<file path="config.mk">
export PLATFORM = asap7
export DESIGN_NAME = ebi_write_scheduler
export DESIGN_NICKNAME = d
export VERILOG_FILES = /design/src/rtl/madnes_ebi_pkg.sv /design/src/rtl/ebi_wr_fifo.sv /design/src/rtl/ebi_write_scheduler.sv
export SDC_FILE = /design/constraint.sdc
export NUM_CORES = 1
export LEC_CHECK = 0
export ABC_CLOCK_PERIOD_IN_PS = 585
export BUFFER_PORTS_ARGS = -buffer_cell BUFx2_ASAP7_75t_R
export CORE_MARGIN = 1
export CORE_UTILIZATION = 52
export CORNER = TC
export DETAILED_ROUTE_END_ITERATION = 10
export PLACE_DENSITY = 0.71
export SLEW_MARGIN = 15
export SYNTH_ARGS = -nofsm -noshare
export SYNTH_HDL_FRONTEND = slang
export SYNTH_SLANG_ARGS = --single-unit
</file>
<file path="constraint.sdc">
# times in ps, capacitances in fF
create_clock -name clk -period 585 [get_ports clk]
set_input_delay 0 -clock clk [delete_from_list [all_inputs] [get_ports clk]]
set_output_delay 0 -clock clk [all_outputs]
set_load 5 [all_outputs]
</file>
<file path="src/rtl/madnes_ebi_pkg.sv">
// Shared types for the EBI write path: target regions, queued write entry
// and scheduler FSM states.
package madnes_ebi_pkg;

  localparam int unsigned EBI_ADDR_W = 14;
  localparam int unsigned EBI_DATA_W = 16;
  localparam int unsigned REGION_MSB = 15;

  typedef enum logic [1:0] {
    REG_VRAM    = 2'd0,
    REG_OAM     = 2'd1,
    REG_PALETTE = 2'd2,
    REG_CTRL    = 2'd3
  } region_t;

  typedef enum logic [1:0] {
    ST_IDLE  = 2'd0,
    ST_ISSUE = 2'd1,
    ST_STALL = 2'd2
  } sched_state_t;

  typedef struct packed {
    logic [EBI_ADDR_W-1:0] addr;
    logic [EBI_DATA_W-1:0] data;
    region_t               region;
  } ebi_wr_t;

  // VRAM and OAM are read by the renderer mid-frame, so they wait for vblank.
  function automatic logic region_gated(region_t r);
    return (r == REG_VRAM) || (r == REG_OAM);
  endfunction

  function automatic logic [3:0] region_strobe(region_t r);
    logic [3:0] s;
    case (r)
      REG_VRAM:    s = 4'b0001;
      REG_OAM:     s = 4'b0010;
      REG_PALETTE: s = 4'b0100;
      default:     s = 4'b1000;
    endcase
    return s;
  endfunction

endpackage

</file>
<file path="src/rtl/ebi_wr_fifo.sv">
// In-order FIFO of EBI write entries; pointers carry one extra wrap bit so
// full and empty are distinguishable without a separate counter.
module ebi_wr_fifo
  import madnes_ebi_pkg::*;
#(
  parameter int unsigned DEPTH = 16
) (
  input  logic                         clk,
  input  logic                         reset,
  input  logic                         push,
  input  ebi_wr_t                      push_data,
  input  logic                         pop,
  output ebi_wr_t                      head,
  output logic [$clog2(DEPTH):0]       count,
  output logic                         full,
  output logic                         empty
);

  localparam int unsigned IDX_W = $clog2(DEPTH);
  localparam int unsigned PTR_W = IDX_W + 1;

  logic [PTR_W-1:0] wr_ptr;
  logic [PTR_W-1:0] rd_ptr;
  ebi_wr_t          mem [DEPTH];

  always_ff @(posedge clk) begin
    if (reset) begin
      wr_ptr <= '0;
      rd_ptr <= '0;
    end else begin
      if (push) wr_ptr <= wr_ptr + PTR_W'(1);
      if (pop)  rd_ptr <= rd_ptr + PTR_W'(1);
    end
  end

  // Storage needs no reset; the pointers define which slots are live.
  always_ff @(posedge clk) begin
    if (push) mem[wr_ptr[IDX_W-1:0]] <= push_data;
  end

  assign head  = mem[rd_ptr[IDX_W-1:0]];
  assign count = wr_ptr - rd_ptr;
  assign empty = (wr_ptr == rd_ptr);
  assign full  = (wr_ptr[PTR_W-1] != rd_ptr[PTR_W-1]) &&
                 (wr_ptr[IDX_W-1:0] == rd_ptr[IDX_W-1:0]);

endmodule

</file>
<file path="src/rtl/ebi_write_scheduler.sv">
// Queues decoded MCU writes and issues them in order to one memory port,
// holding VRAM/OAM writes until vblank. Optional stats: WRITE_SCHED_STATS_EN.
module ebi_write_scheduler
  import madnes_ebi_pkg::*;
#(
  parameter int unsigned DEPTH  = 16,
  parameter int unsigned ADDR_W = 14,
  parameter int unsigned DATA_W = 16
) (
  input  logic              clk,
  input  logic              reset,
  input  logic [15:0]       ebi_address,
  input  logic [DATA_W-1:0] ebi_data,
  input  logic              ebi_data_ready,
  input  logic              vblank,
  output logic [ADDR_W-1:0] wr_addr,
  output logic [DATA_W-1:0] wr_data,
  output logic [3:0]        wr_sel,
  output logic              fifo_full,
  output logic              busy,
  output logic              overflow
`ifdef WRITE_SCHED_STATS_EN
  ,
  output logic [31:0]       issued_count,
  output logic [15:0]       dropped_count
`endif
);

  localparam int unsigned PTR_W = $clog2(DEPTH) + 1;

  sched_state_t      state, state_d;
  ebi_wr_t           push_entry, head;
  logic [PTR_W-1:0]  count;
  logic              full, empty;
  logic              push, pop, drop, head_ok;
  logic [3:0]        sel_d;
  logic [ADDR_W-1:0] addr_d;
  logic [DATA_W-1:0] data_d;

  always_comb begin
    push_entry.addr   = EBI_ADDR_W'(ebi_address[ADDR_W-1:0]);
    push_entry.data   = EBI_DATA_W'(ebi_data);
    push_entry.region = region_t'(ebi_address[REGION_MSB -: 2]);
  end

  // A full FIFO still accepts a push when the head leaves in the same cycle.
  assign push = ebi_data_ready && (!full || pop);
  assign drop = ebi_data_ready && !push;

  ebi_wr_fifo #(.DEPTH(DEPTH)) u_fifo (
    .clk       (clk),
    .reset     (reset),
    .push      (push),
    .push_data (push_entry),
    .pop       (pop),
    .head      (head),
    .count     (count),
    .full      (full),
    .empty     (empty)
  );

  always_comb begin
    state_d = state;
    pop     = 1'b0;
    sel_d   = 4'b0000;
    addr_d  = wr_addr;
    data_d  = wr_data;
    head_ok = !region_gated(head.region) || vblank;
    case (state)
      ST_IDLE: begin
        if (!empty) state_d = ST_ISSUE;
      end
      ST_ISSUE: begin
        if (empty) begin
          state_d = ST_IDLE;
        end else if (head_ok) begin
          pop    = 1'b1;
          sel_d  = region_strobe(head.region);
          addr_d = ADDR_W'(head.addr);
          data_d = DATA_W'(head.data);
          if ((count == PTR_W'(1)) && !ebi_data_ready) state_d = ST_IDLE;
        end else begin
          state_d = ST_STALL;
        end
      end
      ST_STALL: begin
        if (vblank) state_d = ST_ISSUE;
      end
      default: state_d = ST_IDLE;
    endcase
  end

  always_ff @(posedge clk) begin
    if (reset) begin
      state    <= ST_IDLE;
      wr_sel   <= 4'b0000;
      wr_addr  <= '0;
      wr_data  <= '0;
      overflow <= 1'b0;
    end else begin
      state   <= state_d;
      wr_sel  <= sel_d;
      wr_addr <= addr_d;
      wr_data <= data_d;
      if (drop) overflow <= 1'b1;
    end
  end

  assign fifo_full = full;
  assign busy      = !empty || (wr_sel != 4'b0000);

`ifdef WRITE_SCHED_STATS_EN
  // Issue count wraps; drop count sticks at all-ones.
  always_ff @(posedge clk) begin
    if (reset) begin
      issued_count  <= '0;
      dropped_count <= '0;
    end else begin
      if (pop) issued_count <= issued_count + 32'd1;
      if (drop && (dropped_count != 16'hFFFF)) dropped_count <= dropped_count + 16'd1;
    end
  end
`endif

endmodule
</file>
==> implementation parameters, run 1 <==
Parameter                              Value

Routing
  Number of vias per cell    7.81
  Routed len/inst    about 2.4 um
  Number of optimization iterations in the first detailed-route pass    5
  Wirelength, routed    8.24 mm
  Vias post-DR    26307
  Final antenna-violating net count    0
  Iter 0 DRT Violations    around 600
  Number of DRC violations after detailed routing    0

Setup path
  CP required    around 670 ps
  Startpoint Class    flop
  Slowest cell on the critical path    DFFHQNx3
  Worst path top cell family by delay    compound AO/OA/AOI/OAI gates
  Maximum fanout along the worst path    28
  Data arrival time of the critical path    594 ps
  Buf/Inv on CP    3
  Number of cells traversed by the worst register-to-register path    8
  Ordered cell list for the critical path    INVx3 -> AO211x2 -> AO33x2 -> OA21x2 -> AO211x2 -> BUFx3 -> OA21x2 -> BUFx2
  Crit path depth    8
  Critical path type    flop to flop
  CP endpoint kind    flop
  Biggest cell delay along the critical path    94 ps

Clock network
  Clock latency of the later-clocked register in the worst-skew pair    ~110 ps
  CTS Buf Count    30
  Total of cells resized after clock tree synthesis    0
  Reg clk slew, reported paths    20 ps
  Cell at the root of the clock tree    BUFx8
  TritonCTS clock tree    done
  Clock Tree Buf Depth    3
  Clock sink total    563
  CTS HTree Levels    1

Synthesis
  Avg Inst Size Synth    0.129 um^2
  Complex-gate fraction of the synthesized area    0.240
  Adder-cell share of the synthesized area    0.000860
  Simple-gate area share of the yosys netlist    0.232
  Most area-consuming cells after synthesis    DFFHQNx1 (42%), NAND2x1 (16%), OA21x2 (13%), OA211x2 (8.0%), OR3x1 (3.4%)
  Sequential element share of the synthesized area    0.421
  Flop and latch count out of synthesis    563
  Fraction of registers with async set/reset    0
  Post-synthesis instance area    390 um^2
  Share of Yosys cell area claimed by the top area cell type    0.421
  Number of nets produced by synthesis    between 3000 and 4000
  Area share of xor/xnor cells in the synthesized design    0.00452
  Netlist cell types    33
  Most frequently used flop master after synthesis    DFFHQNx1
  Combinational family with the most area after synthesis    compound AO/OA/AOI/OAI gates
  Post-synth top area cell    DFFHQNx1
  Synthesized netlist cell count    3026
  Synth warnings    1

Global routing
  Via count of the first global-routing pass    23243
  Pin count of the biggest net entering global routing    170
  Final global-route overflow total    0
  First-pass GRT wire length    approximately 13 mm
  Total global-route track usage    0.112

STA
  Headroom to the max-slew limit    0.326
  Unrepaired setup endpoints after global routing    no
  Shortest period the worst path allows    just over 500 ps
  Final setup fails    0
  Maximum clock frequency    ~2 GHz
  Setup clock skew after layout    13.4 ps
  Final hold vios    0
  Count of final max-slew check failures    0
  Worst Slack Setup Final    77.7 ps
  Worst hold slack    3.80 ps
  Slew at the pin closest to its max-slew limit    around 220 ps
  Final setup TNS    0 ps
  Share of the cycle needed by the critical path after routing    0.867

Floorplanning
  Area of the core region    ~750 um^2
  IO Count    73
  Starting density of the core    0.523
  Number of rows created at floorplan    101
  Total Die Area    around 860 um^2
  Die Width    29.4 um
  Vertical die dimension    29.4 um

Placed design
  Routability cong.    0.553
  Post-detailed-placement cell area    around 380 um^2
  HPWL reported at the end of detailed placement    4.79 mm
  Post-Place Worst Slack    102 ps
  Placed cells    3135
  Count of port buffers added during placement    72

Finish
  Number of nets in the layout    3128
  Design area    410 um^2
  Post-synthesis to final-layout area growth    5.13%
  Final antenna diode count    0
  Most common library cell in the layout ignoring fill and taps    NAND2x1
  Post-Route Utilization    0.550
  Commonest cells after routing, fill and taps aside    NAND2x1 (718), DFFHQNx1 (559), OA21x2 (491)
  Post-route non-filler standard cell count    3367
  Fraction of layout instances using a drive strength above 1    0.389

Power and ir drop
  Post-route total power    3.14 mW
  Reported leakage power    365 nW
  Power density relative to cell area    7660 nW/um^2
  Worst voltage drop across the vdd grid    2850 uV

Min path
  Worst hold path cell count    5
  Kind of path behind the tightest hold check    input pin to flop

Run status
  Outcome    finished clean

Flow run
  Max-cap check violation count    0
-- repair_timing --
item,4_1_cts,5_1_grt
setup buffers,0,0
hold buffers,174,0
endpoints found under the hold margin,529,0
-- cell usage after synthesis, types with 2 or more instances --
master,count
OR2x2,7
AND5x1,2
NOR2x1,39
NAND2x1,718
DFFHQNx1,563
OA211x2,269
AO21x1,60
XNOR2x2,9
BUFx6f,24
AO33x2,2
INVx1,290
BUFx12f,22
AO211x2,19
AND2x2,43
OR3x1,150
OAI21x1,16
BUFx3,55
BUFx2,157
OA21x2,491
OR4x1,2
AND3x1,65
INVx3,2
BUFx4f,10
XOR2x2,2
-- worst min-delay path, stage by stage --
cell,delay (ps)
BUFx2,17
BUFx2,21
BUFx2,20
BUFx2,36
OA21x2,31
-- state kept, by name, indices dropped and copies added (netlist names), named ones only --
| register | cells |
|---|---|
| u_fifo.wr_ptr | 5 |
| wr_sel | 4 |
| wr_data | 16 |
| state | 2 |
| overflow | 1 |
| u_fifo.rd_ptr | 5 |
| u_fifo.mem | 512 |
| wr_addr | 14 |
-- path summary, 6_finish.rpt --
check | slack [ps] | start | end
setup / recovery | 78 | flop | u_fifo.mem[13][14]$_DFFE_PP_
hold / removal | 4 | ebi_data[4] | u_fifo.mem[13][6]$_DFFE_PP_
setup reg to reg | 78 | flop | u_fifo.mem[13][14]$_DFFE_PP_
hold reg to reg | 65 | u_fifo.mem[1][26]$_DFFE_PP_ | u_fifo.mem[1][26]$_DFFE_PP_
-- per-layer routing --
metal  vias up  GRT usage  routed length, um
M3        1526      0.221               3840
M5           0     0.0121                105
M4         121     0.0195                884
M2       14603      0.294               3410
M1       10057          -                  -
M6           0          0                  0
M7           -          0                  0
-- area by class of cell --
| class | count | area (um^2) |
|---|---|---|
| clock buffers | 46 | 12.5 |
| clock inverters | 9 | 1.11 |
| fillers | 3690 | 335 |
| inverters | 293 | 12.9 |
| multi-input cells | 1902 | 186 |
| flip-flops and latches | 563 | 164 |
| well taps | 253 | 7.38 |
| repair buffers | 301 | 25.5 |
-- logic make-up after synthesis --
logic type                 after synthesis
AOI/OAI and AO/OA                      860
and+or+nand+nor                       1029
buffers and inverters                  561
xor gates and xnor gates                11
DFF                                    563
adders and majority gates                2
-- power breakdown --
group	total [mW]	leakage [nW]	switching (mW)	internal, mW
logic	0.732	217	0.295	0.438
clock network	0.870	20.6	0.410	0.460
registers	1.54	127	0.135	1.40
Power figures use the tool's default switching activity.
==> inputs of run 2 (changes only) <==
ABC_AREA = 1   (was default)
PLACE_DENSITY = 0.7   (was 0.71)
SKIP_CTS_REPAIR_TIMING = 1   (was default)
==> implementation parameters, run 2 <==
Parameter                              Value

Setup path
  Maximum fanout along the worst path    66 (+140%)
  Biggest cell delay along the critical path    97 ps (+3 ps)
  Startpoint Class    flop
  Critical path type    flop to flop
  CP endpoint kind    flop
  Ordered cell list for the critical path    INVx8 -> NOR2x1 -> OAI21x1 -> AOI21x1 -> NAND2x1 -> NAND2x2 -> OAI21x1 -> AOI21x1 -> BUFx24 -> NAND3x1 -> NAND2x1
  Slowest cell on the critical path    DFFHQNx3
  Data arrival time of the critical path    631 ps (+37 ps)
  CP required    679 ps (+8 ps)
  Worst path top cell family by delay    simple AND/OR/NAND/NOR gates
  Buf/Inv on CP    2 (-1)

Synthesis
  Share of Yosys cell area claimed by the top area cell type    0.296 (-0.125)
  Fraction of registers with async set/reset    0 (unchanged)
  Netlist cell types    35 (+6.1%)
  Sequential element share of the synthesized area    0.296 (-0.125)
  Flop and latch count out of synthesis    563 (unchanged)
  List of most frequent post-synthesis cells    DFFHQNx1 (563), OAI21x1 (563), INVx1 (553), AO21x1 (476), NAND2x2 (303)
  Post-synth top area cell    DFFHQNx1
  Post-synthesis instance area    554 um^2 (+42%)
  Avg Inst Size Synth    0.141 um^2 (+9.4%)
  Synth warnings    1 (unchanged)
  Most area-consuming cells after synthesis    DFFHQNx1 (30%), NAND3x2 (16%), OAI21x1 (12%), NAND2x2 (8.0%), AO21x1 (7.5%)
  Synthesized netlist cell count    3929 (+30%)
  Number of nets produced by synthesis    3966 (+29%)
  Most frequently used flop master after synthesis    DFFHQNx1

Floorplanning
  Vertical die dimension    34.6 um (+18%)
  Area of the core region    1060 um^2 (+42%)
  Die Width    34.6 um (+18%)
  IO Count    73 (unchanged)
  Total Die Area    1200 um^2 (+39%)
  Number of rows created at floorplan    120 (+19%)
  Starting density of the core    0.525 (+0.00153)

Clock network
  Clock latency of the later-clocked register in the worst-skew pair    111 ps (+2 ps)
  CTS Buf Count    31 (+3.3%)
  Clock Tree Buf Depth    3 (unchanged)
  Reg clk slew, reported paths    18 ps (-3 ps)
  CTS HTree Levels    1 (unchanged)
  Cell at the root of the clock tree    BUFx8
  Clock sink total    563 (unchanged)
  TritonCTS clock tree    done

STA
  Final hold vios    0 (unchanged)
  Share of the cycle needed by the critical path after routing    0.917 (+0.0502)
  Unrepaired setup endpoints after global routing    no
  Maximum clock frequency    1.86 GHz (-5.5%)
  Final setup fails    0 (unchanged)
  Final setup TNS    0 ps (unchanged)
  Worst Slack Setup Final    48.4 ps (-29.3 ps)
  Shortest period the worst path allows    537 ps (+29.3 ps)
  Count of final max-slew check failures    0 (unchanged)
  Headroom to the max-slew limit    0.162 (-0.164)
  Setup clock skew after layout    14.4 ps (+1.02 ps)
  Slew at the pin closest to its max-slew limit    268 ps (+52.6 ps)

Routing
  Wirelength, routed    12.9 mm (+56%)
  Vias post-DR    34234 (+30%)
  Number of vias per cell    8.20 (+4.9%)
  Routed len/inst    3.08 um (+26%)
  Final antenna-violating net count    0 (unchanged)
  Detailed-routing wirelength on M2    4.86 mm (+42%)
  Iter 0 DRT Violations    583 (-2.7%)
  Number of DRC violations after detailed routing    0 (unchanged)
  Number of optimization iterations in the first detailed-route pass    6 (+1)
  Total M3 wirelength after detailed routing    6.24 mm (+63%)
  Detailed-routed wire length on M4    1.55 mm (+75%)

Global routing
  First-pass GRT wire length    18.6 mm (+47%)
  Via count of the first global-routing pass    29368 (+26%)
  Pin count of the biggest net entering global routing    169 (-0.59%)
  Final global-route overflow total    0 (unchanged)
  Total global-route track usage    0.127 (+0.0143)

Placed design
  Routability cong.    0.560 (+1.2%)
  HPWL reported at the end of detailed placement    6.97 mm (+46%)
  Count of port buffers added during placement    72 (unchanged)
  Post-Place Worst Slack    101 ps (-0.750 ps)
  Placed cells    4005 (+28%)

Finish
  Final antenna diode count    0 (unchanged)
  Post-route non-filler standard cell count    4175 (+24%)
  Number of nets in the layout    3887 (+24%)
  Fraction of layout instances using a drive strength above 1    0.296 (-0.0929)
  Commonest cells after routing, fill and taps aside    OAI21x1 (563), DFFHQNx1 (559), INVx1 (536)
  Number of filler cells placed in the layout    5099 (+38%)
  Post-synthesis to final-layout area growth    1.67%
  Post-Route Utilization    0.534 (-0.0166)
  Most common library cell in the layout ignoring fill and taps    OAI21x1
  Number of flip-flops in the largest register    512 (unchanged)

Flow run
  Max-cap check violation count    0 (unchanged)

Power and ir drop
  Worst voltage drop across the vdd grid    4440 uV (+56%)
  Post-route total power    2.74 mW (-13%)
  Power density relative to cell area    4860 nW/um^2 (-37%)
  Reported leakage power    508 nW (+39%)

Run status
  Outcome    finished clean

Min path
  Kind of path behind the tightest hold check    input pin to flop
## run 2: changes by cell type after synthesis, moves of 264 or more
cell,delta
OAI21x1,+547
NAND2x1,-460
AO21x1,+416
OA21x2,-347
NAND2x2,+303
NAND3x2,+300
OA211x2,-264
## run 2: stage by stage
stage	area (um^2)	hold slack (ps)
floorplan	554	9.55
global placement	541	44.8
detailed placement	541	44.1
CTS	554	-76.4
global route	563	0.129
finish	563	3.24
## run 2: report_power, final
| part | switching, mW | internal (mW) | leakage [nW] | total, mW |
|---|---|---|---|---|
| clock | 0.416 | 0.446 | 19.5 | 0.862 |
| combinational | 0.358 | 0.202 | 364 | 0.561 |
| sequential | 0.0365 | 1.28 | 125 | 1.31 |
## run 2: cell type report
class | count | area, um^2 | share of cell area
repair buffers | 288 | 27.7 | 0.0492
multi-input cells | 2411 | 325 | 0.577
well taps | 301 | 8.78 | 0.0156
clock buffers | 54 | 12.6 | 0.0225
flip-flops and latches | 563 | 164 | 0.292
inverters | 555 | 24.7 | 0.0438
clock inverters | 3 | 0.292 | 0.000518
## run 2: path summary, 6_finish.rpt
path | depth (start not counted) | endpoint | start | slack (ps)
worst min-delay path | 5 | overflow$_SDFFE_PP0P_ | reset | 3
worst min register to register | 1 | u_fifo.mem[15][23]$_DFFE_PP_ | u_fifo.mem[15][23]$_DFFE_PP_ | 51
worst max register to register | 11 | u_fifo.mem[2][5]$_DFFE_PP_ | flop | 48
worst max-delay path | 11 | u_fifo.mem[2][5]$_DFFE_PP_ | flop | 48
## run 2: kinds of logic after synthesis
group           Yosys count  synth area share
compound gates         1244             0.234
simple gates           1158             0.350
buf+inv                 955             0.117
flops                   563             0.296
xor+xnor                  8           0.00234
fa+ha+maj                 1          0.000369
## run 2: routing by layer
layer | part of all wire | GRT usage | up-vias
M1 | - | - | 12240
M2 | 0.38 | 0.319 | 19702
M3 | 0.48 | 0.250 | 2157
M4 | 0.12 | 0.0274 | 135
M5 | 0.017 | 0.0210 | 0
M6 | 0 | 0 | 0
M7 | 0 | 0 | -
## run 2: worst reg2reg max path, stage delays in order (launching register included)
cell and delay (ps):
DFFHQNx3 97, INVx8 42, NOR2x1 37, OAI21x1 18, AOI21x1 19, NAND2x1 27
NAND2x2 15, OAI21x1 18, AOI21x1 48, BUFx24 60, NAND3x1 129, NAND2x1 14
==> inputs of run 3 (changes only) <==
CELL_PAD_IN_SITES_DETAIL_PLACEMENT = 0   (was default)
CELL_PAD_IN_SITES_GLOBAL_PLACEMENT = 1   (was default)
CORE_UTILIZATION = 40   (was 52)
PLACE_DENSITY = default   (was 0.7)
PLACE_DENSITY_LB_ADDON = 0.1   (was default)
==> implementation parameters, run 3 (synthesis gave the netlist of run 2 again) <==
Parameter                              Value

Clock network
  Cell at the root of the clock tree    BUFx8
  Clock latency of the later-clocked register in the worst-skew pair    98 ps (-12 ps)
  Clock Tree Buf Depth    3 (unchanged)
  TritonCTS clock tree    done
  CTS HTree Levels    2 (+1)
  Reg clk slew, reported paths    16 ps (-2 ps)
  Clock sink total    563 (unchanged)
  CTS Buf Count    37 (+19%)

Finish
  Final antenna diode count    0 (unchanged)
  Number of filler cells placed in the layout    6486 (+27%)
  Number of flip-flops in the largest register    512 (unchanged)
  Commonest cells after routing, fill and taps aside    OAI21x1 (563), DFFHQNx1 (559), INVx1 (536)
  Most common library cell in the layout ignoring fill and taps    OAI21x1
  Fraction of layout instances using a drive strength above 1    0.285 (-0.0114)
  Number of nets in the layout    3825 (-1.6%)
  Post-synthesis to final-layout area growth    1.15%

STA
  Unrepaired setup endpoints after global routing    no
  Final setup fails    0 (unchanged)
  Worst Slack Setup Final    63.9 ps (+15.5 ps)
  Setup clock skew after layout    10.4 ps (-4.04 ps)
  Headroom to the max-slew limit    0.0197 (-0.142)
  Final hold vios    0 (unchanged)
  Maximum clock frequency    1.92 GHz (+3.0%)
  Final setup TNS    0 ps (unchanged)
  Shortest period the worst path allows    521 ps (-15.5 ps)
  Count of final max-slew check failures    0 (unchanged)
  Share of the cycle needed by the critical path after routing    0.891 (-0.0264)
  Slew at the pin closest to its max-slew limit    314 ps (+45.4 ps)

Placed design
  Count of port buffers added during placement    72 (unchanged)
  Post-Place Worst Slack    104 ps (+2.46 ps)
  HPWL reported at the end of detailed placement    8.36 mm (+20%)
  Routability cong.    0.552 (-1.4%)

Routing
  Final antenna-violating net count    0 (unchanged)
  Number of optimization iterations in the first detailed-route pass    4 (-2)
  Wirelength, routed    15.1 mm (+17%)
  Routed len/inst    3.64 um (+18%)
  Vias post-DR    34560 (+0.95%)
  Number of DRC violations after detailed routing    0 (unchanged)
  Iter 0 DRT Violations    549 (-5.8%)
  Number of vias per cell    8.32 (+1.4%)

Power and ir drop
  Reported leakage power    507 nW (-0.16%)
  Power density relative to cell area    5070 nW/um^2 (+4.3%)
  Worst voltage drop across the vdd grid    2390 uV (-46%)

Setup path
  Maximum fanout along the worst path    44 (-33%)
  Data arrival time of the critical path    606 ps (-25 ps)
  Critical path type    flop to flop
  FF-to-FF setup slack    64 ps (+15 ps)
  Startpoint Class    flop
  Biggest cell delay along the critical path    106 ps (+9 ps)
  CP endpoint kind    flop
  CP required    669 ps (-10 ps)
  Slowest cell on the critical path    DFFHQNx3
  Ordered cell list for the critical path    INVx8 -> NOR2x1 -> OAI21x1 -> AOI21x1 -> NAND2x1 -> NAND2x2 -> OAI21x1 -> AOI21x1 -> BUFx10 -> BUFx10 -> NAND3x1 -> NAND2x1

Floorplanning
  IO Count    73 (unchanged)
  Starting density of the core    0.403 (-0.122)
  Number of rows created at floorplan    137 (+14%)
  Vertical die dimension    39.2 um (+13%)
  Die Width    39.2 um (+13%)
  Area of the core region    1370 um^2 (+30%)
  Total Die Area    1540 um^2 (+28%)

Global routing
  Total global-route track usage    0.117 (-0.00967)
  Pin count of the biggest net entering global routing    115 (-32%)
  First-pass GRT wire length    21.2 mm (+14%)
  Via count of the first global-routing pass    31044 (+5.7%)
  Final global-route overflow total    0 (unchanged)

Flow run
  Max-cap check violation count    0 (unchanged)

Run status
  Outcome    finished clean

Min path
  Kind of path behind the tightest hold check    input pin to flop
## run 3: critical path, delay by kind of cell, from the launching register on
| kind | cells | cell delay (ps) |
|---|---|---|
| buffers and inverters | 3 | 134 |
| AND/OR/NAND/NOR | 5 | 118 |
| flip-flops | 1 | 106 |
| AO/OA/AOI/OAI | 4 | 72 |
## run 3: path summary, 6_finish.rpt
kind                                             startpoint                       endpoint  cells past startpoint
worst max-delay path                                   flop     u_fifo.mem[1][6]$_DFFE_PP_                     12
worst min-delay path                                  reset  u_fifo.rd_ptr[4]$_SDFFE_PP0P_                      3
worst max register to register                         flop     u_fifo.mem[1][6]$_DFFE_PP_                     12
worst min register to register  u_fifo.mem[15][3]$_DFFE_PP_    u_fifo.mem[15][3]$_DFFE_PP_                      1
## run 3: cell type report
class,instances,area [um^2],share of cell area
repair buffers,220,21.4,0.0382
clock buffers,61,15.0,0.0268
multi-input cells,2411,325,0.580
inverters,555,24.7,0.0441
flip-flops and latches,563,164,0.293
clock inverters,2,0.146,0.000260
well taps,343,10.0,0.0179
## run 3: routing by layer
metal  up-vias  routed length (um)  track usage  part of all wire
M1       12119                   -            -                 -
M2       20633                6170        0.280              0.41
M3        1665                7690        0.249              0.51
M4         143                 979       0.0168             0.065
M5           0                 271       0.0195             0.018
M6           0                   0            0                 0
M7           -                   0            0                 0
## run 3: report_power, final
group	switching (mW)	total (mW)	internal, mW
Clock	0.438	0.968	0.530
Combinational	0.362	0.553	0.190
Sequential	0.0374	1.32	1.28
## run 3: per-stage QoR
stage	instances	cell area [um^2]	hold slack (ps)	utilization	power [mW]
after floorplan	3929	554	9.55	-	1.86
after global placement	4050	542	48.9	0.394	1.90
after detailed placement	4050	542	45.9	0.394	1.90
after CTS	4113	557	-65.6	0.405	2.85
after global routing	4155	560	0.506	0.408	2.91
final	4155	560	6.06	0.408	2.84
